File: config.mk
export PLATFORM = asap7
export DESIGN_NAME = alu_seq_unit
export DESIGN_NICKNAME = d
export VERILOG_FILES = /design/src/rtl/alu_seq_unit.sv
export SDC_FILE = /design/constraint.sdc
export NUM_CORES = 1
export LEC_CHECK = 0
export BUFFER_PORTS_ARGS = -buffer_cell BUFx3_ASAP7_75t_R
export CORE_MARGIN = 1
export CORE_UTILIZATION = 30
export CORNER = BC
export DETAILED_ROUTE_END_ITERATION = 16
export GPL_TIMING_DRIVEN = 1
export PLACE_DENSITY_LB_ADDON = 0.08
export SLEW_MARGIN = 10
export SYNTH_ARGS = -nofsm -noshare
export SYNTH_HDL_FRONTEND = slang
export SYNTH_SLANG_ARGS = --single-unit
File: constraint.sdc
# times in ps, capacitances in fF
create_clock -name clk -period 1919 [get_ports clk]
set_input_delay 95.95 -clock clk [delete_from_list [all_inputs] [get_ports clk]]
set_output_delay 95.95 -clock clk [all_outputs]
set_load 10 [all_outputs]
File: src/rtl/alu_seq_unit.sv
// Multi-cycle ALU beside the single-cycle execute path: stepped shifts, early-exit
// shift-add multiply and fixed-latency restoring divide, with valid/ready and flush.
module alu_seq_unit #(
    parameter int WIDTH      = 32,
    parameter int SHIFT_STEP = 4
) (
    input  logic             clk,
    input  logic             rst,
    input  logic             in_valid,
    output logic             in_ready,
    input  logic [2:0]       op_code,
    input  logic [WIDTH-1:0] operand_a,
    input  logic [WIDTH-1:0] operand_b,
    input  logic             flush,
    output logic             out_valid,
    input  logic             out_ready,
    output logic [WIDTH-1:0] result,
    output logic             overflow_flag,
    output logic             div_zero_flag,
    output logic             invalid_flag,
    output logic             busy
);
    localparam int AMT_W = $clog2(WIDTH);
    localparam int CNT_W = AMT_W + 1;

    typedef enum logic [2:0] {S_IDLE, S_SHIFT, S_MUL, S_DIV, S_DONE} state_e;
    typedef enum logic [2:0] {
        OP_SLL = 3'd0, OP_SRL, OP_SRA, OP_MUL, OP_MULHU, OP_DIVU, OP_REMU, OP_RSVD
    } op_e;

    state_e             state_q, state_d;
    op_e                op_q, op_d;
    logic [2*WIDTH-1:0] work_q, work_d;
    logic [2*WIDTH-1:0] acc_q, acc_d;
    logic [WIDTH-1:0]   b_q, b_d;
    logic [CNT_W-1:0]   cnt_q, cnt_d;
    logic [WIDTH-1:0]   result_q, result_d;
    logic               ovf_q, ovf_d, dz_q, dz_d, inv_q, inv_d;

    logic               accept;
    logic [AMT_W-1:0]   in_amt;
    logic [CNT_W-1:0]   shamt;
    logic [WIDTH-1:0]   shifted;
    logic [2*WIDTH-1:0] prod_sum;
    logic [WIDTH:0]     rem_sh;
    logic [WIDTH-1:0]   rem_diff;
    logic               rem_ge;

    // Flush wins over a simultaneous request, even in IDLE.
    assign accept = in_valid && (state_q == S_IDLE) && !flush;
    assign in_amt = operand_b[AMT_W-1:0];

    always_comb begin
        shamt = (cnt_q > CNT_W'(SHIFT_STEP)) ? CNT_W'(SHIFT_STEP) : cnt_q;
        case (op_q)
            OP_SLL:  shifted = work_q[WIDTH-1:0] << shamt;
            OP_SRA:  shifted = $signed(work_q[WIDTH-1:0]) >>> shamt;
            default: shifted = work_q[WIDTH-1:0] >> shamt;
        endcase
        prod_sum = acc_q + (b_q[0] ? work_q : '0);
        rem_sh   = {acc_q[WIDTH-1:0], work_q[WIDTH-1]};
        rem_ge   = (rem_sh >= {1'b0, b_q});
        rem_diff = rem_sh[WIDTH-1:0] - b_q;
    end

    always_comb begin
        // NOTE: every _d takes its _q value first, so no path through this block can infer a latch.
        state_d  = state_q;
        op_d     = op_q;
        work_d   = work_q;
        acc_d    = acc_q;
        b_d      = b_q;
        cnt_d    = cnt_q;
        result_d = result_q;
        ovf_d    = ovf_q;
        dz_d     = dz_q;
        inv_d    = inv_q;
        case (state_q)
            S_IDLE: if (accept) begin
                op_d   = op_e'(op_code);
                work_d = {{WIDTH{1'b0}}, operand_a};
                b_d    = operand_b;
                acc_d  = '0;
                cnt_d  = '0;
                ovf_d  = 1'b0;
                dz_d   = 1'b0;
                inv_d  = 1'b0;
                case (op_e'(op_code))
                    OP_SLL, OP_SRL, OP_SRA: begin
                        cnt_d = CNT_W'(in_amt);
                        if (in_amt == '0) begin
                            state_d  = S_DONE;
                            result_d = operand_a;
                        end else begin
                            state_d = S_SHIFT;
                        end
                    end
                    OP_MUL, OP_MULHU: begin
                        if (operand_a == '0 || operand_b == '0) begin
                            state_d  = S_DONE;
                            result_d = '0;
                        end else begin
                            state_d = S_MUL;
                        end
                    end
                    OP_DIVU, OP_REMU: begin
                        if (operand_b == '0) begin
                            state_d  = S_DONE;
                            dz_d     = 1'b1;
                            result_d = (op_e'(op_code) == OP_DIVU) ? '1 : operand_a;
                        end else begin
                            state_d = S_DIV;
                            cnt_d   = CNT_W'(WIDTH);
                        end
                    end
                    default: begin
                        state_d  = S_DONE;
                        inv_d    = 1'b1;
                        result_d = '0;
                    end
                endcase
            end
            S_SHIFT: begin
                // cnt_q holds the shift distance still to go.
                work_d[WIDTH-1:0] = shifted;
                cnt_d             = cnt_q - shamt;
                if (cnt_q <= CNT_W'(SHIFT_STEP)) begin
                    state_d  = S_DONE;
                    result_d = shifted;
                end
            end
            S_MUL: begin
                acc_d  = prod_sum;
                work_d = work_q << 1;
                b_d    = b_q >> 1;
                if (b_q[WIDTH-1:1] == '0) begin
                    state_d = S_DONE;
                    if (op_q == OP_MUL) begin
                        result_d = prod_sum[WIDTH-1:0];
                        ovf_d    = |prod_sum[2*WIDTH-1:WIDTH];
                    end else begin
                        result_d = prod_sum[2*WIDTH-1:WIDTH];
                    end
                end
            end
            S_DIV: begin
                // Quotient bits shift in at the bottom of work_q as dividend bits leave the top.
                acc_d[WIDTH-1:0]  = rem_ge ? rem_diff : rem_sh[WIDTH-1:0];
                work_d[WIDTH-1:0] = {work_q[WIDTH-2:0], rem_ge};
                cnt_d             = cnt_q - CNT_W'(1);
                if (cnt_q == CNT_W'(1)) begin
                    state_d  = S_DONE;
                    result_d = (op_q == OP_DIVU) ? {work_q[WIDTH-2:0], rem_ge}
                                                 : (rem_ge ? rem_diff : rem_sh[WIDTH-1:0]);
                end
            end
            S_DONE:  if (out_ready) state_d = S_IDLE;
            default: state_d = S_IDLE;
        endcase
        if (flush && state_q != S_IDLE) state_d = S_IDLE;
    end

    always_ff @(posedge clk or posedge rst) begin
        if (rst) begin
            state_q  <= S_IDLE;
            op_q     <= OP_SLL;
            work_q   <= '0;
            acc_q    <= '0;
            b_q      <= '0;
            cnt_q    <= '0;
            result_q <= '0;
            ovf_q    <= 1'b0;
            dz_q     <= 1'b0;
            inv_q    <= 1'b0;
        end else begin
            // NOTE: non-blocking assignments so every register samples pre-edge values.
            state_q  <= state_d;
            op_q     <= op_d;
            work_q   <= work_d;
            acc_q    <= acc_d;
            b_q      <= b_d;
            cnt_q    <= cnt_d;
            result_q <= result_d;
            ovf_q    <= ovf_d;
            dz_q     <= dz_d;
            inv_q    <= inv_d;
        end
    end

    assign in_ready      = (state_q == S_IDLE);
    assign busy          = (state_q != S_IDLE);
    assign out_valid     = (state_q == S_DONE);
    assign result        = result_q;
    assign overflow_flag = ovf_q;
    assign div_zero_flag = dz_q;
    assign invalid_flag  = inv_q;

endmodule
== Word level (Yosys, flattened, before mapping) ==
Cells that the tools add are included.

* Bits in registers: 207
* Input port bits: 72
* Output and inout bits: 38
* Logic and storage cells: 125

* $add $sub $neg: 4
* Magnitude comparators: 3
* Equal/unequal tests: 27
* Shifts and indexed selects: 3
* Multiplexer cells: 46
* Reduce and logical (&&, ||, !) cells: 30

{| class="wikitable"
|+ Operators by type and width
! cell !! number
|-
| $mux W32 || 12
|-
| $pmux W32 S2 || 4
|-
| $pmux W32 S4 || 2
|-
| $mux W64 || 3
|-
| $pmux W32 S3 || 2
|-
| $add A64 B64 Y64 || 1
|-
| $logic_not A32 Y1 || 2
|-
| $ge A33 B32 Y1 || 1
|-
| $reduce_or A32 Y1 || 1
|-
| $shl A32 B6 Y32 || 1
|-
| $shr A32 B6 Y32 || 1
|-
| $sshr A32 B6 Y32 || 1
|-
| $sub A32 B32 Y32 || 1
|-
| $logic_not A31 Y1 || 1
|-
| $mux W3 || 9
|-
| $eq A3 B2 Y1 const B || 6
|-
| $mux W6 || 3
|-
| $ne A3 B3 Y1 const B || 6
|-
| $pmux W6 S3 || 1
|-
| $eq A3 B3 Y1 const B || 5
|-
| $pmux W3 S5 || 1
|-
| $pmux W6 S2 || 1
|-
| $reduce_and A2 Y1 || 5
|-
| $logic_not A3 Y1 || 3
|-
| other kinds (25) || 40
|}

== Logic depth before layout (Yosys ltp) ==
Gate-level depths: netlist of the first run.

* Word-level depth: 7
* Depth in mapped cells: 25

== Worst setup path after synthesis of the first run ==
No wires, ideal clock.

* Path kind: reg2reg
* Start point: register b_q[0]
* End point: register ovf_q, in the netlist overflow_flag
* Setup time: 5.2 ps
* Data arrival time: 623.8 ps
* Required time: 1913.8 ps
* Path slack: 1289.9 ps
* Cell stages (with the launch flop): 26
* Path buffers: 9
* Cells stage by stage: DFFASRHQNx1 BUFx6f BUFx6f BUFx3 BUFx2 BUFx2 BUFx2 BUFx2 BUFx2 BUFx2 NOR2x1 FAx1 OA21x2 OA21x2 AO211x2 AND3x1 OA31x2 OA21x2 OA21x2 XNOR2x2 OR3x1 OR4x1 OR5x1 OR3x1 OR5x1 AO21x2

* Longest elaborated chain between the ends: 6

{| class="wikitable"
|+ Ends and longest elaborated chain
! element !! line !! text
|-
| from (decl) || 35 || <nowiki>logic [WIDTH-1:0] b_q, b_d;</nowiki>
|-
| from (signal assigned) || 169 || <nowiki>b_q <= '0;</nowiki>
|-
| from (signal assigned) || 181 || <nowiki>b_q <= b_d;</nowiki>
|-
| $mux W64 || 60 || <nowiki>prod_sum = acc_q + (b_q[0] ? work_q : '0);</nowiki>
|-
| $add A64 B64 Y64 || 60 ||
|-
| $reduce_or A32 Y1 || 140 || <nowiki>ovf_d = |prod_sum[2*WIDTH-1:WIDTH];</nowiki>
|-
| $mux W1 || 138 || <nowiki>if (op_q == OP_MUL) begin</nowiki>
|-
| $mux W1 || 136 || <nowiki>if (b_q[WIDTH-1:1] == '0) begin</nowiki>
|-
| $pmux W1 S2 || 78 || <nowiki>case (state_q)</nowiki>
|-
| to (signal assigned) || 184 || <nowiki>ovf_q <= ovf_d;</nowiki>
|-
| to (decl) || 38 || <nowiki>logic ovf_q, ovf_d, dz_q, dz_d, inv_q, inv_d;</nowiki>
|}

No other way between the ends. The select of a mux whose other input is x is not followed.
A chain may end at the register's enable or synchronous reset.

== Final worst setup path of the first run ==
* Start point: register b_q[0]
* End point: register acc_q[28]

* Longest elaborated chain between the ends: 3
* Elaborated cells on any way between the ends: 6
* Those cells by class: add/sub (2); order compare (1); mux (3)

{| class="wikitable"
|+ Ends and longest elaborated chain
! element !! line !! text
|-
| $mux W64 (tied with other cells) || 60 ||
|-
| $add A64 B64 Y64 or $mux W32 (tied branches) || 60, 148 ||
|-
| $pmux W32 S3 (*) || 78 ||
|-
| to (signal assigned) || 168 || <nowiki>acc_q <= '0;</nowiki>
|-
| to (signal assigned) || 180 || <nowiki>acc_q <= acc_d;</nowiki>
|-
| to (decl) || 34 || <nowiki>logic [2*WIDTH-1:0] acc_q, acc_d;</nowiki>
|}

Every way passes the cells marked *; elsewhere a longest branch is shown, timed or not.

==> report_table.html, run 1 <==
<table>
<tr><th>Metric</th><th>Value</th></tr>
<tr><th colspan="2">CTS</th></tr>
<tr><td>Number of sinks handled by clock tree synthesis</td><td>207</td></tr>
<tr><td>Clock transition at path regs</td><td>around 13 ps</td></tr>
<tr><td>Cts bufs inserted</td><td>16</td></tr>
<tr><td>Number of H-tree levels</td><td>1</td></tr>
<tr><td>Insertion delay of the later-clocked pin in the worst-skew pair</td><td>roughly 72 ps</td></tr>
<tr><td>Post-cts resize count</td><td>0</td></tr>
<tr><td>Post-CTS setup-driven buffer insertion count</td><td>0</td></tr>
<tr><td>Buffer depth of the longest clock path</td><td>3</td></tr>
<tr><td>TritonCTS clock tree</td><td>built</td></tr>
<tr><td>Root buffer cell</td><td>BUFx8_ASAP7_75t_R</td></tr>
<tr><td>Count of hold buffers inserted by post-cts repair</td><td>0</td></tr>
<tr><th colspan="2">Worst setup path</th></tr>
<tr><td>Most frequent cell on the critical path</td><td>AO21x1_ASAP7_75t_R</td></tr>
<tr><td>Nature of the critical path endpoint</td><td>flop</td></tr>
<tr><td>Worst EP arrival</td><td>approximately 650 ps</td></tr>
<tr><td>Worst stage delay on the critical path</td><td>114 ps</td></tr>
<tr><td>CP Class</td><td>reg -&gt; reg</td></tr>
<tr><td>Critical Path Slowest Stage Cell</td><td>INVx1_ASAP7_75t_R</td></tr>
<tr><td>Reg-to-reg slack, setup</td><td>1319 ps</td></tr>
<tr><td>CP Cell Sequence</td><td>BUFx6f, INVx1, AND2x2, FAx1, MAJx2, OA211x2, OA211x2, AO21x1, AND3x1, AO21x1, AO21x1, AO21x1, AO31x2, XOR2x2, AND2x2, XNOR2x2, AO221x1</td></tr>
<tr><td>Worst path required time</td><td>between 1500 and 2000 ps</td></tr>
<tr><td>Kind of launch point of the worst setup path</td><td>flop</td></tr>
<tr><td>Maximum fanout count along the critical path</td><td>133</td></tr>
<tr><th colspan="2">Timing</th></tr>
<tr><td>F_max</td><td>1.67 GHz</td></tr>
<tr><td>Share of the clock period used by the worst path</td><td>between 30% and 40%</td></tr>
<tr><td>Setup tns final</td><td>0 ps</td></tr>
<tr><td>Worst-case clock skew</td><td>8.51 ps</td></tr>
<tr><td>Setup repair after global routing missed its margin</td><td>false</td></tr>
<tr><td>Clock period minus worst slack</td><td>600 ps</td></tr>
<tr><td>Relative slew slack</td><td>6.29%</td></tr>
<tr><td>Final setup violation count</td><td>0</td></tr>
<tr><td>Number of hold-slack violations in the final timing report</td><td>0</td></tr>
<tr><td>Max Slew Vio Count</td><td>0</td></tr>
<tr><td>Pin slew with the least headroom to its limit</td><td>~300 ps</td></tr>
<tr><th colspan="2">Die</th></tr>
<tr><td>Cell Rows</td><td>130</td></tr>
<tr><td>Die outline height</td><td>37.3 um</td></tr>
<tr><td>Placeable core region</td><td>1240 um2</td></tr>
<tr><td>Chip width</td><td>37.3 um</td></tr>
<tr><td>Starting density of the core</td><td>30.2%</td></tr>
<tr><td>Total die area</td><td>1390 um2</td></tr>
<tr><td>Boundary pin count</td><td>110</td></tr>
<tr><th colspan="2">Detailed routing</th></tr>
<tr><td>Total routed wirelength</td><td>13,800 um</td></tr>
<tr><td>Via-to-Cell Ratio</td><td>9.13</td></tr>
<tr><td>Number of DRC violations after detailed routing</td><td>0</td></tr>
<tr><td>Average wire per cell in the routed design</td><td>3.94 um</td></tr>
<tr><td>Antenna Nets Post-Route</td><td>0</td></tr>
<tr><td>DR iter-0 viols</td><td>839</td></tr>
<tr><td>Number of detailed-route iterations in the first pass</td><td>5</td></tr>
<tr><td>Number of vias after detailed routing</td><td>between 30,000 and 40,000</td></tr>
<tr><th colspan="2">Synth</th></tr>
<tr><td>Post-synthesis share of cell area spent on and, or, nand and nor gates</td><td>between 20% and 30%</td></tr>
<tr><td>Share of flip-flops with an asynchronous set or reset</td><td>100%</td></tr>
<tr><td>Post-synth top area share</td><td>21.0%</td></tr>
<tr><td>Cell with the most instances after synthesis</td><td>AO21x1_ASAP7_75t_R</td></tr>
<tr><td>Post-Synthesis Mean Instance Area</td><td>0.119 um2</td></tr>
<tr><td>Number of synthesized register bits</td><td>207</td></tr>
<tr><td>Cell count after synthesis</td><td>between 3,000 and 4,000</td></tr>
<tr><td>Seq/Total Area, Yosys</td><td>21.0%</td></tr>
<tr><td>Syn Std Cell Area</td><td>373 um2</td></tr>
<tr><td>Library cells used by synthesis</td><td>47</td></tr>
<tr><td>Primary FF master, synth</td><td>DFFASRHQNx1_ASAP7_75t_R</td></tr>
<tr><td>Yosys warning total</td><td>1</td></tr>
<tr><td>Most frequent cells after synthesis</td><td>AO21x1_ASAP7_75t_R (353), BUFx2_ASAP7_75t_R (309), XNOR2x2_ASAP7_75t_R (223)</td></tr>
<tr><td>Post-synthesis xor/xnor area fraction</td><td>between 10% and 20%</td></tr>
<tr><td>Combinational family with the most area after synthesis</td><td>compound AO/OA/AOI/OAI gates</td></tr>
<tr><td>Synth top area cells</td><td>DFFASRHQNx1_ASAP7_75t_R (21%), XNOR2x2_ASAP7_75t_R (9.6%), AO21x1_ASAP7_75t_R (8.3%), BUFx2_ASAP7_75t_R (6.0%), OA21x2_ASAP7_75t_R (5.1%)</td></tr>
<tr><td>Compound-Gate Fraction of Synth Area</td><td>32.9%</td></tr>
<tr><td>Post-synthesis cell type with the largest combined area</td><td>DFFASRHQNx1_ASAP7_75t_R</td></tr>
<tr><td>Adder-cell area share of the yosys netlist</td><td>1.94%</td></tr>
<tr><th colspan="2">Cells and area</th></tr>
<tr><td>Area added between synthesis and finish</td><td>3.77%</td></tr>
<tr><td>Ant. Diodes</td><td>0</td></tr>
<tr><td>Final net count</td><td>3,246</td></tr>
<tr><td>Utilization of the core after routing</td><td>31.3%</td></tr>
<tr><td>Fraction of final layout cells with drive strength greater than 1</td><td>approximately a third</td></tr>
<tr><th colspan="2">Power and ir drop</th></tr>
<tr><td>Static leakage power</td><td>239 nW</td></tr>
<tr><td>P per Cell Area</td><td>roughly 6000 nW/um2</td></tr>
<tr><td>Max rail drop VDD</td><td>~1.6 mV</td></tr>
<tr><td>Total power consumption of the routed design</td><td>between 2 and 2.5 mW</td></tr>
<tr><th colspan="2">Placement</th></tr>
<tr><td>Total of buffers placed on input and output ports</td><td>about 110</td></tr>
<tr><td>Half-perimeter wire length after placement</td><td>10,200 um</td></tr>
<tr><td>Placer's final routability congestion estimate</td><td>0.598</td></tr>
<tr><th colspan="2">GRT</th></tr>
<tr><td>Maximum number of pins on one net before global-route repair</td><td>134</td></tr>
<tr><td>Sum of overflow across all layers after global routing</td><td>0</td></tr>
<tr><td>Number of global-route vias before repair</td><td>27,100</td></tr>
<tr><td>GRT Total Usage</td><td>approximately 11%</td></tr>
<tr><td>Global-route wire length before repair</td><td>approximately 19,000 um</td></tr>
<tr><th colspan="2">Outcome</th></tr>
<tr><td>Result of the run</td><td>completed</td></tr>
<tr><th colspan="2">Worst hold path</th></tr>
<tr><td>HP Class</td><td>in -&gt; async</td></tr>
<tr><th colspan="2">Flow run</th></tr>
<tr><td>Total of max-cap violations</td><td>0</td></tr>
</table>
## registers in the layout, summed over array words and instances, names as in the netlist
| name | cells |
|---|---|
| cnt_q | 6 |
| state_q | 3 |
| b_q | 32 |
| overflow_flag | 1 |
| work_q | 64 |
| result | 32 |
| invalid_flag | 1 |
| acc_q | 64 |
| op_q | 3 |
| div_zero_flag | 1 |
## worst max-delay path, delay by kind of cell, from the launching register on
family / cells / cell delay, ps
AND/OR/NAND/NOR: 3 / 88
AO/OA/AOI/OAI: 8 / 175
adder cells (fa/ha/maj): 2 / 49
flip-flops: 1 / 42
XOR/XNOR: 2 / 47
buffers and inverters: 2 / 145
## path summary, 6_finish.rpt
kind | startpoint | to | depth (start not counted)
setup / recovery | b_q[0]$_DFFE_PP0P_ | acc_q[28]$_DFFE_PP0P_ | 17
hold / removal | rst | b_q[30]$_DFFE_PP0P_ | 2
setup reg to reg | b_q[0]$_DFFE_PP0P_ | acc_q[28]$_DFFE_PP0P_ | 17
hold reg to reg | result[7]$_DFFE_PP0P_ | result[7]$_DFFE_PP0P_ | 1
max in group asynchronous | rst | acc_q[5]$_DFFE_PP0P_ | 5
min in group clk | result[7]$_DFFE_PP0P_ | result[7]$_DFFE_PP0P_ | 1
## cells by family after synthesis
kind of cell	count (synthesis)
compound gates	1091
simple gates	996
buf+inv	527
xor+xnor	251
flops	207
fa+ha+maj	54
other cells	1
## placed cells by master, fill, tap and decap left out, types with 6 or more instances in the layout
cell and count:
OA22x2_ASAP7_75t_R 12, AND5x1_ASAP7_75t_R 6, AND2x2_ASAP7_75t_R 124, AOI21x1_ASAP7_75t_R 122
OA33x2_ASAP7_75t_R 18, BUFx16f_ASAP7_75t_R 15, OAI21x1_ASAP7_75t_R 76, OR3x1_ASAP7_75t_R 130
OA211x2_ASAP7_75t_R 133, OR5x1_ASAP7_75t_R 53, XNOR2x2_ASAP7_75t_R 223, AND3x1_ASAP7_75t_R 156
AO21x1_ASAP7_75t_R 353, AO22x1_ASAP7_75t_R 11, INVx1_ASAP7_75t_R 206, DFFASRHQNx1_ASAP7_75t_R 207
OAI22x1_ASAP7_75t_R 16, TIEHIx1_ASAP7_75t_R 207, BUFx3_ASAP7_75t_R 136, MAJx2_ASAP7_75t_R 52
OA31x2_ASAP7_75t_R 7, AOI221x1_ASAP7_75t_R 26, AOI22x1_ASAP7_75t_R 49, OA21x2_ASAP7_75t_R 185
OR2x2_ASAP7_75t_R 128, XOR2x2_ASAP7_75t_R 25, NAND2x1_ASAP7_75t_R 187, OR4x1_ASAP7_75t_R 78
AO32x1_ASAP7_75t_R 29, AOI211x1_ASAP7_75t_R 6, NOR2x1_ASAP7_75t_R 78, AND4x1_ASAP7_75t_R 42
AO221x1_ASAP7_75t_R 31
## layer usage
layer | track usage, % | wire length, um
M4 | 2.70 | 1100
M5 | 1.79 | 338
M2 | 26.8 | 5460
M6 | 0 | 0
M3 | 24.3 | 6930
M7 | 0 | 0
## area by class of cell
| type | instances | area (um2) |
|---|---|---|
| tie cells | 207 | 9.05 |
| flip-flops and latches | 207 | 78.5 |
| clock inverters | 5 | 0.408 |
| fillers | 5998 | 849 |
| clock buffers | 22 | 5.80 |
| well taps | 326 | 9.51 |
| inverters | 207 | 9.08 |
| repair buffers | 141 | 12.8 |
| multi-input cells | 2392 | 262 |
## power by group
part           internal [mW]  switching [mW]  leakage [nW]
clock                 0.0857          0.0721          6.01
sequential             0.241           0.200          23.3
combinational          0.881           0.884           210
total                   1.21            1.16           239
## metrics by stage
stage / hold WS (ps) / cells / setup slack, ps / instance area (um2)
after floorplan: 37.2 / 3333 / 1290 / 382
after detailed placement: 38.4 / 3479 / 1326 / 381
final: 36.4 / 3507 / 1319 / 387
after global placement: 38.6 / 3479 / 1331 / 381
after CTS: 34.7 / 3506 / 1319 / 387
after global routing: 32.0 / 3507 / 1305 / 387
No activity file was read; power rests on OpenSTA's default activity.
==> run 2, diff against run 1 <==
==> constraint.sdc (replaced) <==
# times in ps, capacitances in fF
create_clock -name clk -period 590 [get_ports clk]
set_input_delay 29.5 -clock clk [delete_from_list [all_inputs] [get_ports clk]]
set_output_delay 29.5 -clock clk [all_outputs]
set_load 10 [all_outputs]
==> report_table.html, run 2 (synthesis gave the netlist of run 1 again) <==
<table>
<tr><th>Metric</th><th>Value</th></tr>
<tr><th colspan="2">Outcome</th></tr>
<tr><td>Result of the run</td><td>completed</td></tr>
<tr><th colspan="2">Worst setup path</th></tr>
<tr><td>Worst stage delay on the critical path</td><td>59 ps (-55 ps)</td></tr>
<tr><td>Critical Path Slowest Stage Cell</td><td>DFFASRHQNx1_ASAP7_75t_R</td></tr>
<tr><td>R2r worst-path depth</td><td>14 (-3)</td></tr>
<tr><td>Maximum fanout count along the critical path</td><td>48 (-64%)</td></tr>
<tr><td>Kind of launch point of the worst setup path</td><td>flop</td></tr>
<tr><td>Beginning of the worst register-to-register path</td><td>b_q[0]$_DFFE_PP0P_</td></tr>
<tr><td>Nature of the critical path endpoint</td><td>flop</td></tr>
<tr><td>CP Class</td><td>reg -&gt; reg</td></tr>
<tr><td>CP Cell Sequence</td><td>BUFx6f, OR5x1, OA211x2, OR4x1, OR4x1, AO21x1, OA21x2, OA21x2, XNOR2x1, OR4x1, OR5x1, OR3x1, OR5x1, AO21x2</td></tr>
<tr><td>Worst EP arrival</td><td>594 ps (-58 ps)</td></tr>
<tr><td>Worst path required time</td><td>656 ps (-1316 ps)</td></tr>
<tr><td>Worst setup path startpoint</td><td>b_q[0]$_DFFE_PP0P_</td></tr>
<tr><td>Destination of the worst register-to-register timing path</td><td>overflow_flag$_DFFE_PP0P_</td></tr>
<tr><td>Reg-to-reg slack, setup</td><td>62 ps (-1257 ps)</td></tr>
<tr><th colspan="2">Power and ir drop</th></tr>
<tr><td>Fraction of power spent switching nets</td><td>48.9% (about the same)</td></tr>
<tr><td>Switching power of the nets</td><td>3.81 mW (+230%)</td></tr>
<tr><td>Share of total power in the clock network</td><td>6.6% (about the same)</td></tr>
<tr><td>P per Cell Area</td><td>19,400 nW/um2 (+220%)</td></tr>
<tr><td>Max rail drop VDD</td><td>4.03 mV (+150%)</td></tr>
<tr><td>Int Power</td><td>3.98 mW (+230%)</td></tr>
<tr><td>Combinational share of power</td><td>75.5% (+0.8 points)</td></tr>
<tr><td>Sequential cell fraction of total power</td><td>18.0% (-0.7 points)</td></tr>
<tr><td>Static leakage power</td><td>249 nW (+3.9%)</td></tr>
<tr><th colspan="2">Timing</th></tr>
<tr><td>Pin slew with the least headroom to its limit</td><td>223 ps (-76.5 ps)</td></tr>
<tr><td>Setup tns final</td><td>0 ps (unchanged)</td></tr>
<tr><td>Clock period minus worst slack</td><td>528 ps (-71.7 ps)</td></tr>
<tr><td>Relative slew slack</td><td>30.2% (+24 points)</td></tr>
<tr><td>Number of hold-slack violations in the final timing report</td><td>0 (unchanged)</td></tr>
<tr><td>Worst-case clock skew</td><td>8.94 ps (+0.429 ps)</td></tr>
<tr><td>Max Slew Vio Count</td><td>0 (unchanged)</td></tr>
<tr><td>Final setup violation count</td><td>0 (unchanged)</td></tr>
<tr><td>Setup repair after global routing missed its margin</td><td>false</td></tr>
<tr><td>Share of the clock period used by the worst path</td><td>89.6% (+58 points)</td></tr>
<tr><td>Setup WS post-layout</td><td>61.5 ps (-1257 ps)</td></tr>
<tr><td>F_max</td><td>1.89 GHz (+14%)</td></tr>
<tr><th colspan="2">Die</th></tr>
<tr><td>Placeable core region</td><td>1240 um2 (unchanged)</td></tr>
<tr><td>Starting density of the core</td><td>30.2% (unchanged)</td></tr>
<tr><td>Die outline height</td><td>37.3 um (unchanged)</td></tr>
<tr><td>Boundary pin count</td><td>110 (unchanged)</td></tr>
<tr><td>Cell Rows</td><td>130 (unchanged)</td></tr>
<tr><td>Chip width</td><td>37.3 um (unchanged)</td></tr>
<tr><td>Total die area</td><td>1390 um2 (unchanged)</td></tr>
<tr><th colspan="2">Placement</th></tr>
<tr><td>Total of buffers placed on input and output ports</td><td>109 (unchanged)</td></tr>
<tr><td>Dpl cells</td><td>3,503 (+0.69%)</td></tr>
<tr><td>Half-perimeter wire length after placement</td><td>10,600 um (+4.0%)</td></tr>
<tr><td>Placed instance area</td><td>383 um2 (+0.64%)</td></tr>
<tr><td>Worst setup slack before clock tree synthesis</td><td>91.1 ps (-1235 ps)</td></tr>
<tr><td>Placer's final routability congestion estimate</td><td>0.602 (+0.62%)</td></tr>
<tr><th colspan="2">GRT</th></tr>
<tr><td>Global-route wire length before repair</td><td>19,800 um (+2.8%)</td></tr>
<tr><td>Number of global-route vias before repair</td><td>28,400 (+4.7%)</td></tr>
<tr><td>Maximum number of pins on one net before global-route repair</td><td>80 (-40%)</td></tr>
<tr><td>Sum of overflow across all layers after global routing</td><td>0 (unchanged)</td></tr>
<tr><td>GRT Total Usage</td><td>11.8% (+0.35 points)</td></tr>
<tr><th colspan="2">CTS</th></tr>
<tr><td>Insertion delay of the later-clocked pin in the worst-skew pair</td><td>73 ps (about the same)</td></tr>
<tr><td>Number of H-tree levels</td><td>1 (unchanged)</td></tr>
<tr><td>Cts bufs inserted</td><td>16 (unchanged)</td></tr>
<tr><td>Number of sinks handled by clock tree synthesis</td><td>207 (unchanged)</td></tr>
<tr><td>TritonCTS clock tree</td><td>built</td></tr>
<tr><td>Root buffer cell</td><td>BUFx8_ASAP7_75t_R</td></tr>
<tr><td>Clock transition at path regs</td><td>18 ps (+5 ps)</td></tr>
<tr><td>Buffer depth of the longest clock path</td><td>3 (unchanged)</td></tr>
<tr><th colspan="2">Cells and area</th></tr>
<tr><td>Fraction of final layout cells with drive strength greater than 1</td><td>38.0% (+3.5 points)</td></tr>
<tr><td>Final instance area</td><td>401 um2 (+3.6%)</td></tr>
<tr><td>Final net count</td><td>3,429 (+5.6%)</td></tr>
<tr><td>Ant. Diodes</td><td>0 (unchanged)</td></tr>
<tr><td>Area added between synthesis and finish</td><td>7.52%</td></tr>
<tr><td>Top library cells by usage in the layout, fill and taps aside</td><td>AO21x1_ASAP7_75t_R (353), XNOR2x2_ASAP7_75t_R (223), DFFASRHQNx1_ASAP7_75t_R (207), TIEHIx1_ASAP7_75t_R (207), INVx1_ASAP7_75t_R (206)</td></tr>
<tr><td>Top flop regs</td><td>acc_q x64, work_q x64</td></tr>
<tr><td>Most common library cell in the layout ignoring fill and taps</td><td>AO21x1_ASAP7_75t_R</td></tr>
<tr><td>Non-filler cells, final</td><td>3,689 (+5.2%)</td></tr>
<tr><th colspan="2">Detailed routing</th></tr>
<tr><td>Number of DRC violations after detailed routing</td><td>0 (unchanged)</td></tr>
<tr><td>Total routed wirelength</td><td>14,300 um (+3.4%)</td></tr>
<tr><td>Number of detailed-route iterations in the first pass</td><td>5 (unchanged)</td></tr>
<tr><td>Average wire per cell in the routed design</td><td>3.88 um (-1.7%)</td></tr>
<tr><td>Via-to-Cell Ratio</td><td>9.02 (-1.3%)</td></tr>
<tr><td>DR iter-0 viols</td><td>991 (+18%)</td></tr>
<tr><td>Number of vias after detailed routing</td><td>33,300 (+3.8%)</td></tr>
<tr><td>Antenna Nets Post-Route</td><td>0 (unchanged)</td></tr>
<tr><th colspan="2">Worst hold path</th></tr>
<tr><td>Hold path cells</td><td>5</td></tr>
<tr><td>Min-Delay Endpoint</td><td>b_q[0]$_DFFE_PP0P_</td></tr>
<tr><td>Origin of the worst min-delay path</td><td>operand_b[0]</td></tr>
<tr><td>HP Class</td><td>in -&gt; reg</td></tr>
<tr><th colspan="2">Flow run</th></tr>
<tr><td>Total of max-cap violations</td><td>0 (unchanged)</td></tr>
</table>
-- run 2: power by group through the flow --
stage / Combinational, mW / Clock [mW] / Sequential, mW
6_report: 5.88 / 0.511 / 1.40
5_1_grt: 6.06 / 0.537 / 1.42
4_1_cts: 5.83 / 0.520 / 1.40
3_5_place_dp: 5.76 / 0 / 1.41
3_3_place_gp: 5.77 / 0 / 1.41
2_1_floorplan: 5.41 / 0 / 0.956
-- run 2: worst max-delay path, delay by kind of cell (launching register included) --
kind,cells,cell delay (ps)
compound gates,5,126
xor+xnor,1,26
buf+inv,1,26
flops,1,59
simple gates,7,235
-- run 2: how the worst max path moves through the flow --
stage	endpoint	depth (start not counted)
final	overflow_flag$_DFFE_PP0P_	14
after global routing	overflow_flag$_DFFE_PP0P_	14
after CTS	overflow_flag$_DFFE_PP0P_	15
after detailed placement	overflow_flag$_DFFE_PP0P_	15
after global placement	overflow_flag$_DFFE_PP0P_	17
after floorplan	overflow_flag$_DFFE_PP0P_	25
-- run 2: layer usage --
metal	global-route usage, %	up-vias	wire (um)
M7	0	-	0
M2	26.7	19600	5480
M1	-	11500	-
M5	1.91	0	358
M6	0	0	0
M4	3.41	201	1270
M3	25.2	2042	7190
-- run 2: metrics by stage --
step | hold WS (ps) | power (mW) | util [%]
2_1_floorplan | 35.8 | 6.37 | -
3_3_place_gp | 38.4 | 7.18 | 31.0
3_5_place_dp | 38.5 | 7.17 | 31.0
4_1_cts | 0.265 | 7.75 | 32.4
5_1_grt | 1.62 | 8.02 | 32.5
6_report | 4.19 | 7.79 | 32.5
-- run 2: cell type report --
type	instances	area, um2
flip-flops and latches	207	78.5
multi-input cells	2392	262
repair buffers	324	26.8
clock buffers	23	5.92
clock inverters	3	0.262
inverters	207	9.08
fillers	6085	835
well taps	326	9.51
tie cells	207	9.05
-- run 2: what timing repair did --
action / CTS / global route
setup endpoints to repair: 0 / 0
hold buffers: 159 / 0
hold endpoints to repair: 131 / 0
resized for setup: 0 / 0
setup buffers: 0 / 0
